==> src/rtl/mips_pkg.sv <==
// Shared MIPS encoding constants for the jump target unit and its sub-blocks.
// Holds opcode/funct values, the return-address register number, the field
// widths of the instruction word and the J/JAL region-relative target helper.
package mips_pkg;

  localparam int OP_W  = 6;
  localparam int FN_W  = 6;
  localparam int REG_W = 5;
  localparam int IDX_W = 26;

  localparam logic [OP_W-1:0]  OP_RTYPE = 6'h00;
  localparam logic [OP_W-1:0]  OP_J     = 6'h02;
  localparam logic [OP_W-1:0]  OP_JAL   = 6'h03;

  localparam logic [FN_W-1:0]  FN_JR    = 6'h08;
  localparam logic [FN_W-1:0]  FN_JALR  = 6'h09;

  localparam logic [REG_W-1:0] REG_RA   = 5'd31;

  // J/JAL keep the 256 MB region of the delay-slot address and splice in the
  // word-aligned 26-bit index.
  function automatic logic [31:0] region_target(input logic [31:0]      pc_plus_4,
                                                input logic [IDX_W-1:0] index);
    return {pc_plus_4[31:28], index, 2'b00};
  endfunction

endpackage

==> src/rtl/ras_stack.sv <==
// Return-address stack built as a circular buffer.
// Ports:
//   clk, rst      : clock, synchronous active-high reset (pointer/count only)
//   push, pop     : push_data is pushed; both together replace the top entry
//   push_data     : address to store
//   top           : current top entry, 0 when empty
//   count         : number of valid entries, saturates at RAS_DEPTH
module ras_stack #(
  parameter int RAS_DEPTH = 8,
  parameter int PTR_W     = 3
) (
  input  logic             clk,
  input  logic             rst,
  input  logic             push,
  input  logic             pop,
  input  logic [31:0]      push_data,
  output logic [31:0]      top,
  output logic [PTR_W:0]   count
);

  localparam logic [PTR_W:0] FULL = (PTR_W+1)'(RAS_DEPTH);

  logic [31:0]      mem [RAS_DEPTH];
  logic [PTR_W-1:0] ptr;      // next free slot; wraps, so a push when full overwrites the oldest
  logic [PTR_W-1:0] top_idx;
  logic             empty;

  assign empty   = (count == '0);
  assign top_idx = ptr - 1'b1;
  assign top     = empty ? 32'h0 : mem[top_idx];

  // Storage carries no reset; validity is tracked by count alone.
  always_ff @(posedge clk) begin
    if (!rst && push) begin
      if (pop && !empty) mem[top_idx] <= push_data;
      else               mem[ptr]     <= push_data;
    end
  end

  always_ff @(posedge clk) begin
    if (rst) begin
      ptr   <= '0;
      count <= '0;
    end else if (push && pop) begin
      // Replace in place; on an empty stack this degenerates to a plain push.
      if (empty) begin
        ptr   <= ptr + 1'b1;
        count <= (PTR_W+1)'(1);
      end
    end else if (push) begin
      ptr <= ptr + 1'b1;
      if (count != FULL) count <= count + 1'b1;
    end else if (pop && !empty) begin
      ptr   <= ptr - 1'b1;
      count <= count - 1'b1;
    end
  end

endmodule

==> src/rtl/jump_target_unit.sv <==
// Jump decode for the single-cycle datapath: produces the PC-mux jump target
// and select, the JAL/JALR link write, and a return-address stack that checks
// every JR $31 against the register value (checking only, never redirects).
// Ports:
//   Clk, Reset        : clock, synchronous active-high reset
//   Instr_Valid       : Instruction is real (not a bubble)
//   Instruction       : current instruction word
//   PC_Plus_4         : next sequential address, also the link value
//   Reg_Rs_Data       : register-file read of rs
//   Jump_Instruction  : jump target to the PC mux (0 when not jumping)
//   Jump_Control      : PC mux selects Jump_Instruction
//   Link_Write/Reg/Address : register-file link write for JAL/JALR
//   Ras_Top, Ras_Count: RAS top entry (0 when empty) and occupancy
//   Ras_Mismatch      : one-cycle pulse after a JR $31 whose target differed from Ras_Top
//   Ras_Underflow     : one-cycle pulse after a JR $31 on an empty RAS
//   Jump_Count        : taken jumps since reset, wrapping
module jump_target_unit
  import mips_pkg::*;
#(
  parameter int RAS_DEPTH = 8,
  parameter int PTR_W     = 3
) (
  input  logic             Clk,
  input  logic             Reset,
  input  logic             Instr_Valid,
  input  logic [31:0]      Instruction,
  input  logic [31:0]      PC_Plus_4,
  input  logic [31:0]      Reg_Rs_Data,
  output logic [31:0]      Jump_Instruction,
  output logic             Jump_Control,
  output logic             Link_Write,
  output logic [4:0]       Link_Reg,
  output logic [31:0]      Link_Address,
  output logic [31:0]      Ras_Top,
  output logic [PTR_W:0]   Ras_Count,
  output logic             Ras_Mismatch,
  output logic             Ras_Underflow,
  output logic [31:0]      Jump_Count
);

  logic [OP_W-1:0]  op;
  logic [FN_W-1:0]  funct;
  logic [REG_W-1:0] rs;
  logic [REG_W-1:0] rd;
  logic             is_j, is_jal, is_jr, is_jalr, is_jump;
  logic             active;
  logic             ras_push, ras_pop, ras_empty;

  assign op    = Instruction[31:26];
  assign rs    = Instruction[25:21];
  assign rd    = Instruction[15:11];
  assign funct = Instruction[5:0];

  assign is_j    = (op == OP_J);
  assign is_jal  = (op == OP_JAL);
  assign is_jr   = (op == OP_RTYPE) && (funct == FN_JR);
  assign is_jalr = (op == OP_RTYPE) && (funct == FN_JALR);
  assign is_jump = is_j | is_jal | is_jr | is_jalr;

  // Every side effect is qualified by a real instruction outside reset.
  assign active = Instr_Valid & ~Reset;

  always_comb begin
    Jump_Instruction = 32'h0;
    Link_Reg         = 5'd0;
    if (active) begin
      if (is_j || is_jal)        Jump_Instruction = region_target(PC_Plus_4, Instruction[IDX_W-1:0]);
      else if (is_jr || is_jalr) Jump_Instruction = Reg_Rs_Data;
      if (is_jal)       Link_Reg = REG_RA;
      else if (is_jalr) Link_Reg = rd;
    end
  end

  assign Jump_Control = active & is_jump;
  assign Link_Write   = active & (is_jal | is_jalr);
  assign Link_Address = PC_Plus_4;

  assign ras_push  = active & (is_jal | is_jalr);
  assign ras_pop   = active & (is_jr | is_jalr) & (rs == REG_RA);
  assign ras_empty = (Ras_Count == '0);

  ras_stack #(
    .RAS_DEPTH (RAS_DEPTH),
    .PTR_W     (PTR_W)
  ) u_ras (
    .clk       (Clk),
    .rst       (Reset),
    .push      (ras_push),
    .pop       (ras_pop),
    .push_data (PC_Plus_4),
    .top       (Ras_Top),
    .count     (Ras_Count)
  );

  // Check results are registered so they report the previous cycle's JR $31.
  always_ff @(posedge Clk) begin
    if (Reset) begin
      Ras_Mismatch  <= 1'b0;
      Ras_Underflow <= 1'b0;
      Jump_Count    <= 32'h0;
    end else begin
      Ras_Underflow <= ras_pop & ras_empty;
      Ras_Mismatch  <= ras_pop & ~ras_empty & (Ras_Top != Reg_Rs_Data);
      if (Jump_Control) Jump_Count <= Jump_Count + 32'd1;
    end
  end

endmodule

==> config.mk <==
export PLATFORM = asap7
export DESIGN_NAME = jump_target_unit
export DESIGN_NICKNAME = d
export VERILOG_FILES = /design/src/rtl/mips_pkg.sv /design/src/rtl/ras_stack.sv /design/src/rtl/jump_target_unit.sv
export SDC_FILE = /design/constraint.sdc
export NUM_CORES = 1
export LEC_CHECK = 0
export BUFFER_PORTS_ARGS = -buffer_cell BUFx4_ASAP7_75t_R
export CORE_MARGIN = 1.2
export CORE_UTILIZATION = 35
export CORNER = TC
export DETAILED_ROUTE_END_ITERATION = 7
export GPL_TIMING_DRIVEN = 0
export PLACE_DENSITY = 0.55
export SYNTH_ARGS = -nofsm -noshare
export SYNTH_HDL_FRONTEND = slang
export SYNTH_SLANG_ARGS = --single-unit
==> constraint.sdc <==
# times in ps, capacitances in fF
create_clock -name Clk -period 650 [get_ports Clk]
set_input_delay 195 -clock Clk [delete_from_list [all_inputs] [get_ports Clk]]
set_output_delay 195 -clock Clk [all_outputs]
set_load 2 [all_outputs]
# Word-level counts from Yosys, hierarchy flattened
# Memories as Yosys holds them, arrays and structs flattened.
# Index checks and enable logic that the tools add are counted.
# totals
elab_cells	75
register_bits	41
output_inout_bits	141
mem_bits_rw	256
memories	1
# classes
n_eq_ne	9
reduce_logical	15
bitwise	15
muxes	25
n_addsub	5
# mem_list
memory	words	word_bits	rd	rd_clocked_by_memory_dff	wr	line	source
u_ras.mem	8	32	1	0	1	ras_stack.sv:23	logic [31:0] mem [RAS_DEPTH];
# ops
cell	n
32-bit two-way mux	5
32-bit by 1-bit adder with 32-bit output, second input constant	1
32-bit inequality test	1
32-bit OR reduction	1
4-bit two-way mux	5
3-bit two-way mux	5
5-bit two-way mux	3
6-bit by 2-bit equality test with 1-bit output, second input constant	2
6-bit by 4-bit equality test with 1-bit output, second input constant	2
1-bit AND	8
1-bit two-way mux	7
6-bit logical NOT	1
5-bit equality test, second input constant	1
1-bit logical AND	5
1-bit bitwise OR	5
4-bit by 1-bit adder with 4-bit output, second input constant	1
4-bit logical NOT	1
4-bit inequality test, second input constant	1
4-bit by 1-bit subtractor with 4-bit output, second input constant	1
3-bit by 1-bit adder with 3-bit output, second input constant	1
3-bit inequality test, second input constant	1
3-bit AND reduction	1
3-bit nonzero test	1
3-bit by 1-bit subtractor with 3-bit output, second input constant	1
5 further kinds	8

# Depth between registers and ports, before layout
# Gate-level depths: netlist of the first run.
# logic_depth
word_depth	11
depth_mapped	12
depth_no_buf	8

# Hierarchy
# From an unflattened synthesis of the first run, not the netlist that was laid out.
# unflattened
hier_cells	1639
area_unflattened_um2	214.982
# by_module_without_submodules
mod	area_per_inst_um2	cells_each	seq_area_each_um2	instances
ras_stack	173.823	1280	76.691	1
jump_target_unit	41.159	359	9.914	1

# Worst setup path after synthesis of the first run
# Ideal clock, no wire load.
# synth_path
path_type	input to register
from	in Instruction[29]
to	mem u_ras.mem[6][10]
cell_stages	11
setup_time_ps	18.0
required_ps	632.0
setup_slack_ps	45.6
arrival_time_ps	586.4
path_cell_list	OR4x2 > OR3x1 > OR5x1 > BUFx2 > NAND2x1 > XNOR2x2 > OR4x1 > BUFx2 > BUFx2 > NAND2x1 > OA21x2
# synth_via
elab_chain_len	11
elab_cells_between_ends	20
classes_between	eq/ne: 1; mux: 8; bitwise: 5; reduce/logical: 6
# synth_rtl
element	line	source
start: declaration	jump_target_unit.sv:26	input logic [31:0] Instruction,
6-bit logical NOT	jump_target_unit.sv:56, jump_target_unit.sv:57	
1-bit logical AND, on equally long branches	jump_target_unit.sv:56, jump_target_unit.sv:57	
1-bit bitwise OR	jump_target_unit.sv:79	assign ras_pop = active & (is_jr | is_jalr) & (rs == REG_RA);
1-bit AND (2 in a row)	jump_target_unit.sv:79	
1-bit logical AND	ras_stack.sv:35	if (pop && !empty) mem[top_idx] <= push_data;
1-bit two-way mux	ras_stack.sv:35	
1-bit two-way mux	ras_stack.sv:34	if (!rst && push) begin
1-bit two-way mux (implied by the code)	ras_stack.sv:36	else mem[ptr] <= push_data;
32-bit OR reduction (no source line)	-	
3-bit two-way mux (no source line) or 1-bit two-way mux (tied branches)	-	
end: declaration	ras_stack.sv:23	
# Several ways; a longest one is shown, not always the timed one.

# Worst setup path after layout of the first run
# layout_path
from	in Instruction[30]
to	out Link_Reg[3]
# layout_via
elab_chain_len	5
elab_cells_between_ends	6
classes_between	eq/ne: 1; mux: 3; reduce/logical: 2
# layout_rtl
element	line	source
6-bit logical NOT	jump_target_unit.sv:57	assign is_jalr = (op == OP_RTYPE) && (funct == FN_JALR);
1-bit logical AND	jump_target_unit.sv:57	
5-bit two-way mux	jump_target_unit.sv:70	else if (is_jalr) Link_Reg = rd;
5-bit two-way mux *	jump_target_unit.sv:69	if (is_jal) Link_Reg = REG_RA;
5-bit two-way mux *	jump_target_unit.sv:66	if (active) begin
end: declaration	jump_target_unit.sv:32	output logic [4:0] Link_Reg,
# Mark *: on every way between the ends. The rest lies on a longest branch, timed or not.

==> results of run 1 <==
cells in the final DEF (no fill, tap or decap), drive strengths merged:
| master | instances |
|---|---|
| AND2 | 56 |
| AND3 | 27 |
| AND4 | 3 |
| AND5 | 1 |
| AO21 | 98 |
| AO211 | 1 |
| AO22 | 60 |
| AO221 | 20 |
| AO32 | 1 |
| AOI21 | 4 |
| AOI211 | 3 |
| AOI221 | 1 |
| BUF | 411 |
| DFFHQN | 297 |
| FA | 1 |
| INV | 94 |
| NAND2 | 286 |
| NAND3 | 1 |
| NOR2 | 12 |
| NOR3 | 1 |
| OA21 | 264 |
| OA211 | 21 |
| OA22 | 1 |
| OA222 | 22 |
| OA31 | 1 |
| OAI21 | 28 |
| OAI22 | 1 |
| OR2 | 24 |
| OR3 | 26 |
| OR4 | 20 |
| OR5 | 12 |
| XNOR2 | 45 |
| XOR2 | 12 |
sequential cells by signal, summed over array words and instances, names as in the netlist:
signal and flops:
u_ras.mem 256, Jump_Count 32, u_ras.count 4, u_ras.ptr 3, Ras_Mismatch 1, Ras_Underflow 1
cells in the mapped netlist, types with 11 or more instances:
cell type | n | area, µm²
DFFHQNx1 | 297 | 86.6
NAND2x1 | 285 | 24.9
OA21x2 | 264 | 26.9
BUFx2 | 145 | 10.6
AO21x1 | 98 | 8.57
INVx1 | 91 | 3.98
AO22x1 | 60 | 7.87
AND2x2 | 56 | 4.90
XNOR2x2 | 44 | 7.06
OAI21x1 | 28 | 3.27
AND3x1 | 26 | 2.27
OR3x1 | 26 | 2.27
OR2x2 | 24 | 2.10
OA222x2 | 22 | 3.85
OA211x2 | 21 | 2.45
AO221x1 | 20 | 2.92
OR4x1 | 18 | 1.84
NOR2x1 | 12 | 1.05
XOR2x2 | 12 | 1.92
OR5x1 | 11 | 1.28
power groups by stage:
stage,clock network [µW],logic [µW],registers [µW]
2_1_floorplan,0,53.1,582
3_3_place_gp,0,90.8,583
3_5_place_dp,0,91.2,583
4_1_cts,404,91.7,566
5_1_grt,421,95.4,564
6_report,401,91.4,565
kinds of logic after synthesis:
| kind of cell | synth area share |
|---|---|
| DFF | 0.411 |
| adders and majority gates | 0.000968 |
| xor gates and xnor gates | 0.0434 |
| AOI/OAI and AO/OA | 0.275 |
| and+or+nand+nor | 0.199 |
| buffers and inverters | 0.0712 |
metal layers:
metal  global-route usage  routed length (µm)  vias to the layer above
M5                 0.0236                 241                        2
M1                      -                   -                     5907
M3                  0.211                3110                     1086
M4                 0.0291                 643                      180
M2                  0.259                2730                     9168
M7                      0                   0                        -
M6                      0                   0                        0
worst max-delay path, stage by stage:
cell	delay, ps
BUFx4	22
OR4x2	54
OR3x2	49
AO21x1	27
BUFx2	30
INVx4	19
OA21x2	24
BUFx4	24
path summary, 6_finish.rpt:
check / start / to / slack [ps] / cells past startpoint
worst min register to register: u_ras.mem[1][1] / u_ras.mem[1][1] / 64 / 2
worst min-delay path: u_ras.mem[1][1] / u_ras.mem[1][1] / 64 / 2
worst max-delay path: Instruction[30] / Link_Reg[3] / 5 / 8
worst max register to register: u_ras.count[0] / u_ras.mem[6][12] / 154 / 11
timing repair:
action / 4_1_cts / 5_1_grt
gates resized for setup: 8 / 5
endpoints found under the setup margin: 39 / 34
pin swaps: 2 / 1
setup buffers: 1 / 0
area by class of cell:
class	count	area share
clock buffers	28	0.0264
inverters	91	0.0163
well taps	180	0.0212
multi-input cells	1053	0.443
plain buffers	148	0.0448
repair buffers	235	0.0970
flip-flops and latches	297	0.350
clock inverters	3	0.000885
through the flow:
| step | setup slack [ps] | total power [µW] | cells |
|---|---|---|---|
| after floorplan | 45.6 | 635 | 1590 |
| after global placement | -29.4 | 674 | 2004 |
| after detailed placement | -30.8 | 674 | 2004 |
| after CTS | 4.07 | 1060 | 2035 |
| after global routing | -6.05 | 1080 | 2035 |
| final | 4.89 | 1060 | 2035 |
==> results.toml, run 1 <==
[setup_path]
crit_type = "in -> out"
startpoint_type = "primary input"
crit_arrival_ps = 450
cp_data_required_time_ps = 455
worstPathMaxFanout = 7
critical_path.endpoint_type = "primary output"

[clocking]
cts.htree.levels = 1
cts_tree = "done"
cts.clk_slew.worst_paths_ps = 16
holdBufCountCts = 0
cts_buffers = 18
cts_buffer_depth = 3
insertion_delay_ps = 90
clkSinkCount = 297
cts-root-buf = "BUFx8"

[synthesis]
async_flop_share = 0
ys.warnings.count = 1
synthCells = 1590
netlist_area_um2 = 211
synth.avg_cell_area_um2 = 0.133
synth_ff_type = "DFFHQNx1"
synth_nets = 1690
synth.distinct_cells = 40
ys_seq_area_frac = 0.411
ys_seq_elements = 297

[floorplanning]
die_area_um2 = 726
placementRows = 90
coreArea_um2 = 594
die_w_um = 26.9
fp.dieH_um = 26.9
initial_core_util = 0.355
ios = 240

[placed_design]
dpl_cell_area_um2 = 240
gp_congestion = 0.589
port_buffers = 234
dpl.hpwl_mm = 4.97

[status]
status = "finished, final reports clean"

[timing]
fin_skew_ps = 7.78
setup_tns_ps = 0
setup_viol = 0
rsz0062_at_grt = "yes"
max_slew_margin = 0.608
period_share = 0.992
fin_crit_ps = 645
fmax_mhz = 1550
slew_viol_final = 0
holdWs_ps = 64.1
worst_pin_slew_ps = 125
hold_viol_final = 0

[power_and_ir_drop]
leakage_uw = 0.275
pwr-share-seq = 0.534
power_switching_uw = 239
switching_share = 0.226
ir_drop_v = 0.00192
p_comb_frac = 0.086
pwr_density_cell_nw_per_um2 = 4280
clkPwrFrac = 0.379
internal-power_uw = 818

[final_layout]
fill_cells = 2976
register_area_um2 = 86.6
postLayoutCoreUtil = 0.416
multi_input_area_um2 = 109
layout-drive-gt1-share = 0.468
area_delta_synth_final_pct = 17.2
insertedDiodeCount = 0
nets = 1944
final_area_um2 = 247

[global_routing]
grt_max_degree = 23
first_global_vias = 14300
grt_pass1_wl_mm = 9.42
track_usage = 0.107
grt-ovfl-total = 0

[route]
first_pass_iters = 4
post_drt_wl_per_cell_um = 3.30
drc = 0
postRouteWirelength_mm = 6.72
via_per_inst = 8.03
drt_iter0_drc = 273
dr_total_vias = 16300
ant_nets = 0

[flow_run]
drv_cap = 0

[hold_path]
holdCritPathClass = "reg -> reg"
Note: power is estimated with default switching activity, not from simulation.
==> run 2, diff against run 1 <==
--- a/config.mk
+++ b/config.mk
@@ -6,12 +6,12 @@
 export NUM_CORES = 1
 export LEC_CHECK = 0
 export BUFFER_PORTS_ARGS = -buffer_cell BUFx4_ASAP7_75t_R
-export CORE_MARGIN = 1.2
 export CORE_UTILIZATION = 35
 export CORNER = TC
 export DETAILED_ROUTE_END_ITERATION = 7
 export GPL_TIMING_DRIVEN = 0
 export PLACE_DENSITY = 0.55
+export RECOVER_POWER = 50
 export SYNTH_ARGS = -nofsm -noshare
 export SYNTH_HDL_FRONTEND = slang
 export SYNTH_SLANG_ARGS = --single-unit
==> run 2 against run 1 <==
Compared with the run above:
- the run now ends with negative setup slack unresolved
- clock-buffer cell count is 2 higher
- die area down 2.9%
- clock power grew 2%
- flip-flop and latch count is the same
- sequential share of layout area barely moved
- clock skew rose by 0.81 ps
- power is 0.88% higher
- worst hold slack better by 0.15 ps
- wire length grew 0.13%
- combinational power hardly changed
- maximum frequency is 0.88% lower
- critical endpoint unchanged
- largest cell class unchanged
==> results.toml, run 2 (synthesis gave the netlist of run 1 again) <==
[timing]
setup_tns_ps = -2.35
fin_skew_ps = 8.58
hold_viol_final = 0
slew_viol_final = 0
fmax_mhz = 1540
max_slew_margin = 0.612
period_share = 1.00
fin_crit_ps = 651
worst_pin_slew_ps = 124
rsz0062_at_grt = "yes"
fin_ws_ps = -0.838
setup_viol = 3

[floorplanning]
coreArea_um2 = 596
die_w_um = 26.5
ios = 240
fp.dieH_um = 26.5
die_area_um2 = 705
placementRows = 90
initial_core_util = 0.354

[setup_path]
r2r_setup_slack_ps = 151
timing.rr.end = "u_ras.mem[6][12]"
rr_worst_depth = 11
r2r_start = "u_ras.count[0]"
cp_data_required_time_ps = 455
worstPathMaxFanout = 7
critical_path.endpoint_type = "primary output"
startpoint_type = "primary input"
crit_type = "in -> out"
crit_arrival_ps = 456

[hold_path]
hp-start = "u_ras.mem[1][31]"
holdCritPathClass = "reg -> reg"
whs_path_depth = 2
min_to = "u_ras.mem[1][31]"

[final_layout]
stdcell_count = 2037
area_delta_synth_final_pct = 17.2
reg_top3 = "u_ras.mem: 256 flops, Jump_Count: 32 flops, u_ras.count: 4 flops"
layout-drive-gt1-share = 0.468
nets = 1945
largest_register_ff_count = 256
register_area_um2 = 86.6
insertedDiodeCount = 0
final_common_cell = "DFFHQNx1"
mostFrequentLayoutCells = "DFFHQNx1 (296), NAND2x1 (286), OA21x2 (264), BUFx4 (231), BUFx2 (147)"
multi_input_area_um2 = 109
final_area_um2 = 247
regMostFlops = "u_ras.mem"
postLayoutCoreUtil = 0.415
fill_cells = 2982

[flow_run]
drv_cap = 0

[route]
drt_iter0_drc = 249
post_drt_wl_per_cell_um = 3.30
drc = 0
dr_total_vias = 16400
via_per_inst = 8.07
postRouteWirelength_mm = 6.73
first_pass_iters = 4
ant_nets = 0

[power_and_ir_drop]
pwr_density_cell_nw_per_um2 = 4320
leakage_uw = 0.275
ir_drop_v = 0.00195

[clocking]
cts_buffer_depth = 3
cts_tree = "done"
cts_buffers = 18
insertion_delay_ps = 91
cts.htree.levels = 1
clkSinkCount = 297
cts.clk_slew.worst_paths_ps = 16
cts-root-buf = "BUFx8"

[status]
violations = "negative setup slack"
status = "finished, violations left"

[placed_design]
dpl_cell_area_um2 = 240
gp_congestion = 0.598
place_inst = 2004
pre_cts_ws_ps = -30.6
dpl.hpwl_mm = 4.91
port_buffers = 234

[global_routing]
first_global_vias = 14600
grt_max_degree = 23
track_usage = 0.111
grt_pass1_wl_mm = 9.35
grt-ovfl-total = 0
-- run 2: cell types whose count changed in the layout (fill, tap and decap cells not counted), sizes merged --
cell,delta
BUF,+3
INV,-1
-- run 2: cell type report --
class                   count  share of cell area
multi-input cells        1053               0.442
flip-flops and latches    297               0.350
repair buffers            235              0.0968
plain buffers             149              0.0445
clock buffers              30              0.0277
well taps                 180              0.0212
inverters                  91              0.0163
clock inverters             2            0.000590
-- run 2: per-stage QoR --
step	hold WS, ps	total power, µW
2_1_floorplan	62.7	635
3_3_place_gp	63.9	674
3_5_place_dp	63.9	674
4_1_cts	64.4	1070
5_1_grt	65.4	1090
6_report	64.2	1070
-- run 2: report_power, final --
| group | internal (µW) | switching, µW |
|---|---|---|
| registers | 558 | 7.46 |
| clock network | 216 | 195 |
| logic | 54.5 | 36.5 |
| total | 828 | 239 |
-- run 2: how the worst max path moves through the flow --
stage	from	end	cells after the start
floorplan	Instruction[29]	u_ras.mem[6][10]	11
global placement	Instruction[29]	u_ras.mem[6][11]	12
detailed placement	Instruction[29]	u_ras.mem[6][9]	12
CTS	u_ras.ptr[1]	Ras_Top[2]	8
global route	u_ras.ptr[1]	Ras_Top[31]	8
finish	Instruction[30]	Link_Reg[3]	8
-- run 2: per-layer routing --
metal / global-route usage / wire (µm) / vias up
M1: - / - / 5909
M5: 0.0210 / 218 / 0
M7: 0 / 0 / -
M3: 0.217 / 3070 / 1052
M4: 0.0335 / 679 / 181
M2: 0.267 / 2760 / 9298
M6: 0 / 0 / 0
-- run 2: critical path, cell delays in order --
cell	delay [ps]
BUFx4	22
OR4x2	54
OR3x1	51
AO21x1	30
BUFx2	31
INVx4	19
OA21x2	24
BUFx4	24
-- run 2: repair_timing --
action / in CTS / in global routing
hold buffers: 0 / 0
resized for setup: 8 / 8
setup buffers: 1 / 0
setup endpoints to repair: 40 / 22
pin swaps: 2 / 1
cloned: 0 / 0
==> run 3, diff against run 2 <==
--- a/config.mk
+++ b/config.mk
@@ -6,11 +6,13 @@
 export NUM_CORES = 1
 export LEC_CHECK = 0
 export BUFFER_PORTS_ARGS = -buffer_cell BUFx4_ASAP7_75t_R
+export CELL_PAD_IN_SITES_DETAIL_PLACEMENT = 1
+export CELL_PAD_IN_SITES_GLOBAL_PLACEMENT = 1
 export CORE_UTILIZATION = 35
 export CORNER = TC
 export DETAILED_ROUTE_END_ITERATION = 7
 export GPL_TIMING_DRIVEN = 0
-export PLACE_DENSITY = 0.55
+export PLACE_DENSITY = 0.66
 export RECOVER_POWER = 50
 export SYNTH_ARGS = -nofsm -noshare
 export SYNTH_HDL_FRONTEND = slang
==> constraint.sdc (replaced) <==
# times in ps, capacitances in fF
create_clock -name Clk -period 795 [get_ports Clk]
set_input_delay 238.5 -clock Clk [delete_from_list [all_inputs] [get_ports Clk]]
set_output_delay 238.5 -clock Clk [all_outputs]
set_load 2 [all_outputs]
==> run 3 against run 2 <==
Compared with the run above:
- the flow now finishes without violations
- global-route usage increased by 0.33 points
- final area about the same
- clock power decreased by 17%
- clock skew increased by 3.0 ps
- via count decreased by 0.56%
- power decreased by 18%
- flip-flop and latch count unchanged
- combinational power decreased by 19%
==> results.toml, run 3 (synthesis gave the netlist of run 1 again) <==
[timing]
worst_pin_slew_ps = 118
rsz0062_at_grt = "no"
setup_viol = 0
fmax_mhz = 1280
period_share = 0.986
setup_tns_ps = 0
slew_viol_final = 0
fin_skew_ps = 11.6
max_slew_margin = 0.632
fin_ws_ps = 10.8
hold_viol_final = 0
fin_crit_ps = 784

[placed_design]
port_buffers = 234
place_inst = 2004
pre_cts_ws_ps = 13.8
dpl_cell_area_um2 = 240
dpl.hpwl_mm = 5.08
gp_congestion = 0.597

[route]
postRouteWirelength_mm = 6.89
drt_iter0_drc = 322
ant_nets = 0
drc = 0
via_per_inst = 8.04
post_drt_wl_per_cell_um = 3.39
first_pass_iters = 4
dr_total_vias = 16300

[clocking]
clkSinkCount = 297
cts_buffers = 18
insertion_delay_ps = 95
cts_buffer_depth = 3
cts-root-buf = "BUFx8"
holdBufCountCts = 0
cts_tree = "done"
cts.htree.levels = 1
cts_setup_buffers = 0
cts.clk_slew.worst_paths_ps = 16
cts-resized-gates = 0

[power_and_ir_drop]
leakage_uw = 0.274
power.total_uw = 877
pwr_density_cell_nw_per_um2 = 3550
ir_drop_v = 0.00142

[setup_path]
crit_top_cell = "BUFx4"
critical_path.endpoint_type = "primary output"
max_stage_delay_ps = 59
startpoint_type = "primary input"
cp_top_family = "simple AND/OR/NAND/NOR gates"
critical_path.cell_chain = "BUFx4 > OR4x2 > OR3x1 > NOR3x1 > BUFx2 > AO22x1 > BUFx4"
worstPathMaxFanout = 10
crit_arrival_ps = 546
cp_data_required_time_ps = 557
crit_type = "in -> out"
crit_buf_inv = 3
crit_path_top_delay_cell = "OR4x2"

[floorplanning]
coreArea_um2 = 596
initial_core_util = 0.354
die_area_um2 = 705
ios = 240
fp.dieH_um = 26.5
placementRows = 90
die_w_um = 26.5

[final_layout]
final_common_cell = "DFFHQNx1"
largest_register_ff_count = 256
fill_cells = 3593
multi_input_area_um2 = 109
register_area_um2 = 86.6
mostFrequentLayoutCells = "DFFHQNx1 (297), NAND2x1 (286), OA21x2 (264), BUFx4 (231), BUFx2 (151)"
insertedDiodeCount = 0
final_area_um2 = 247
area_delta_synth_final_pct = 17.1
nets = 1944
reg_top3 = "u_ras.mem: 256 flops, Jump_Count: 32 flops, u_ras.count: 4 flops"
stdcell_count = 2034
regMostFlops = "u_ras.mem"
layout-drive-gt1-share = 0.465

[status]
status = "finished, final reports clean"

[global_routing]
track_usage = 0.114
grt.busiest_layer = "M2"
gr-usage-m2 = 0.272
grt_pass1_wl_mm = 9.64
grt-ovfl-total = 0
grt_max_degree = 24
m3_usage = 0.232
first_global_vias = 14900
use_m4 = 0.0309

[hold_path]
holdCritPathClass = "reg -> reg"

[flow_run]
drv_cap = 0
==> run 3: final cells by class <==
cell class,count,area share
timing repair buffer,234,0.0963
clock buffer,24,0.0263
inverter,91,0.0161
clock inverter,6,0.00301
buffer,149,0.0441
tap,180,0.0213
sequential,297,0.351
multi-input combinational,1053,0.442
==> run 3: power by group <==
group	leakage (µW)	switching [µW]	internal (µW)
clock network	0.0107	165	175
logic	0.200	29.7	44.4
registers	0.0635	6.20	455
==> run 3: worst paths after layout <==
| path | start | to | slack, ps | depth (start not counted) |
|---|---|---|---|---|
| max | Instruction[29] | Jump_Instruction[9] | 11 | 7 |
| min | u_ras.mem[1][3] | u_ras.mem[1][3] | 64 | 2 |
| max reg2reg | u_ras.count[0] | u_ras.mem[4][18] | 289 | 11 |
| min reg2reg | u_ras.mem[1][3] | u_ras.mem[1][3] | 64 | 2 |
==> run 3: per-layer routing <==
| metal | vias to the layer above | wire (µm) |
|---|---|---|
| M7 | - | 0 |
| M5 | 2 | 185 |
| M4 | 152 | 643 |
| M6 | 0 | 0 |
| M1 | 5908 | - |
| M3 | 934 | 3260 |
| M2 | 9352 | 2810 |
==> run 3: worst register-to-register path, stage by stage (launching register included) <==
cell and delay (ps):
DFFHQNx1 67, AND3x1 36, AND2x2 39, OR5x1 51
BUFx2 31, XNOR2x2 34, AND2x2 23, BUFx2 43
NAND2x1 57, BUFx2 63, NAND2x1 25, OA21x2 24
==> run 3: per-stage QoR <==
stage / hold WS (ps) / utilization
after global routing: 65.7 / 0.415
after CTS: 64.6 / 0.415
after floorplan: 62.7 / -
final: 64.2 / 0.415
after detailed placement: 64.0 / 0.403
after global placement: 63.9 / 0.403
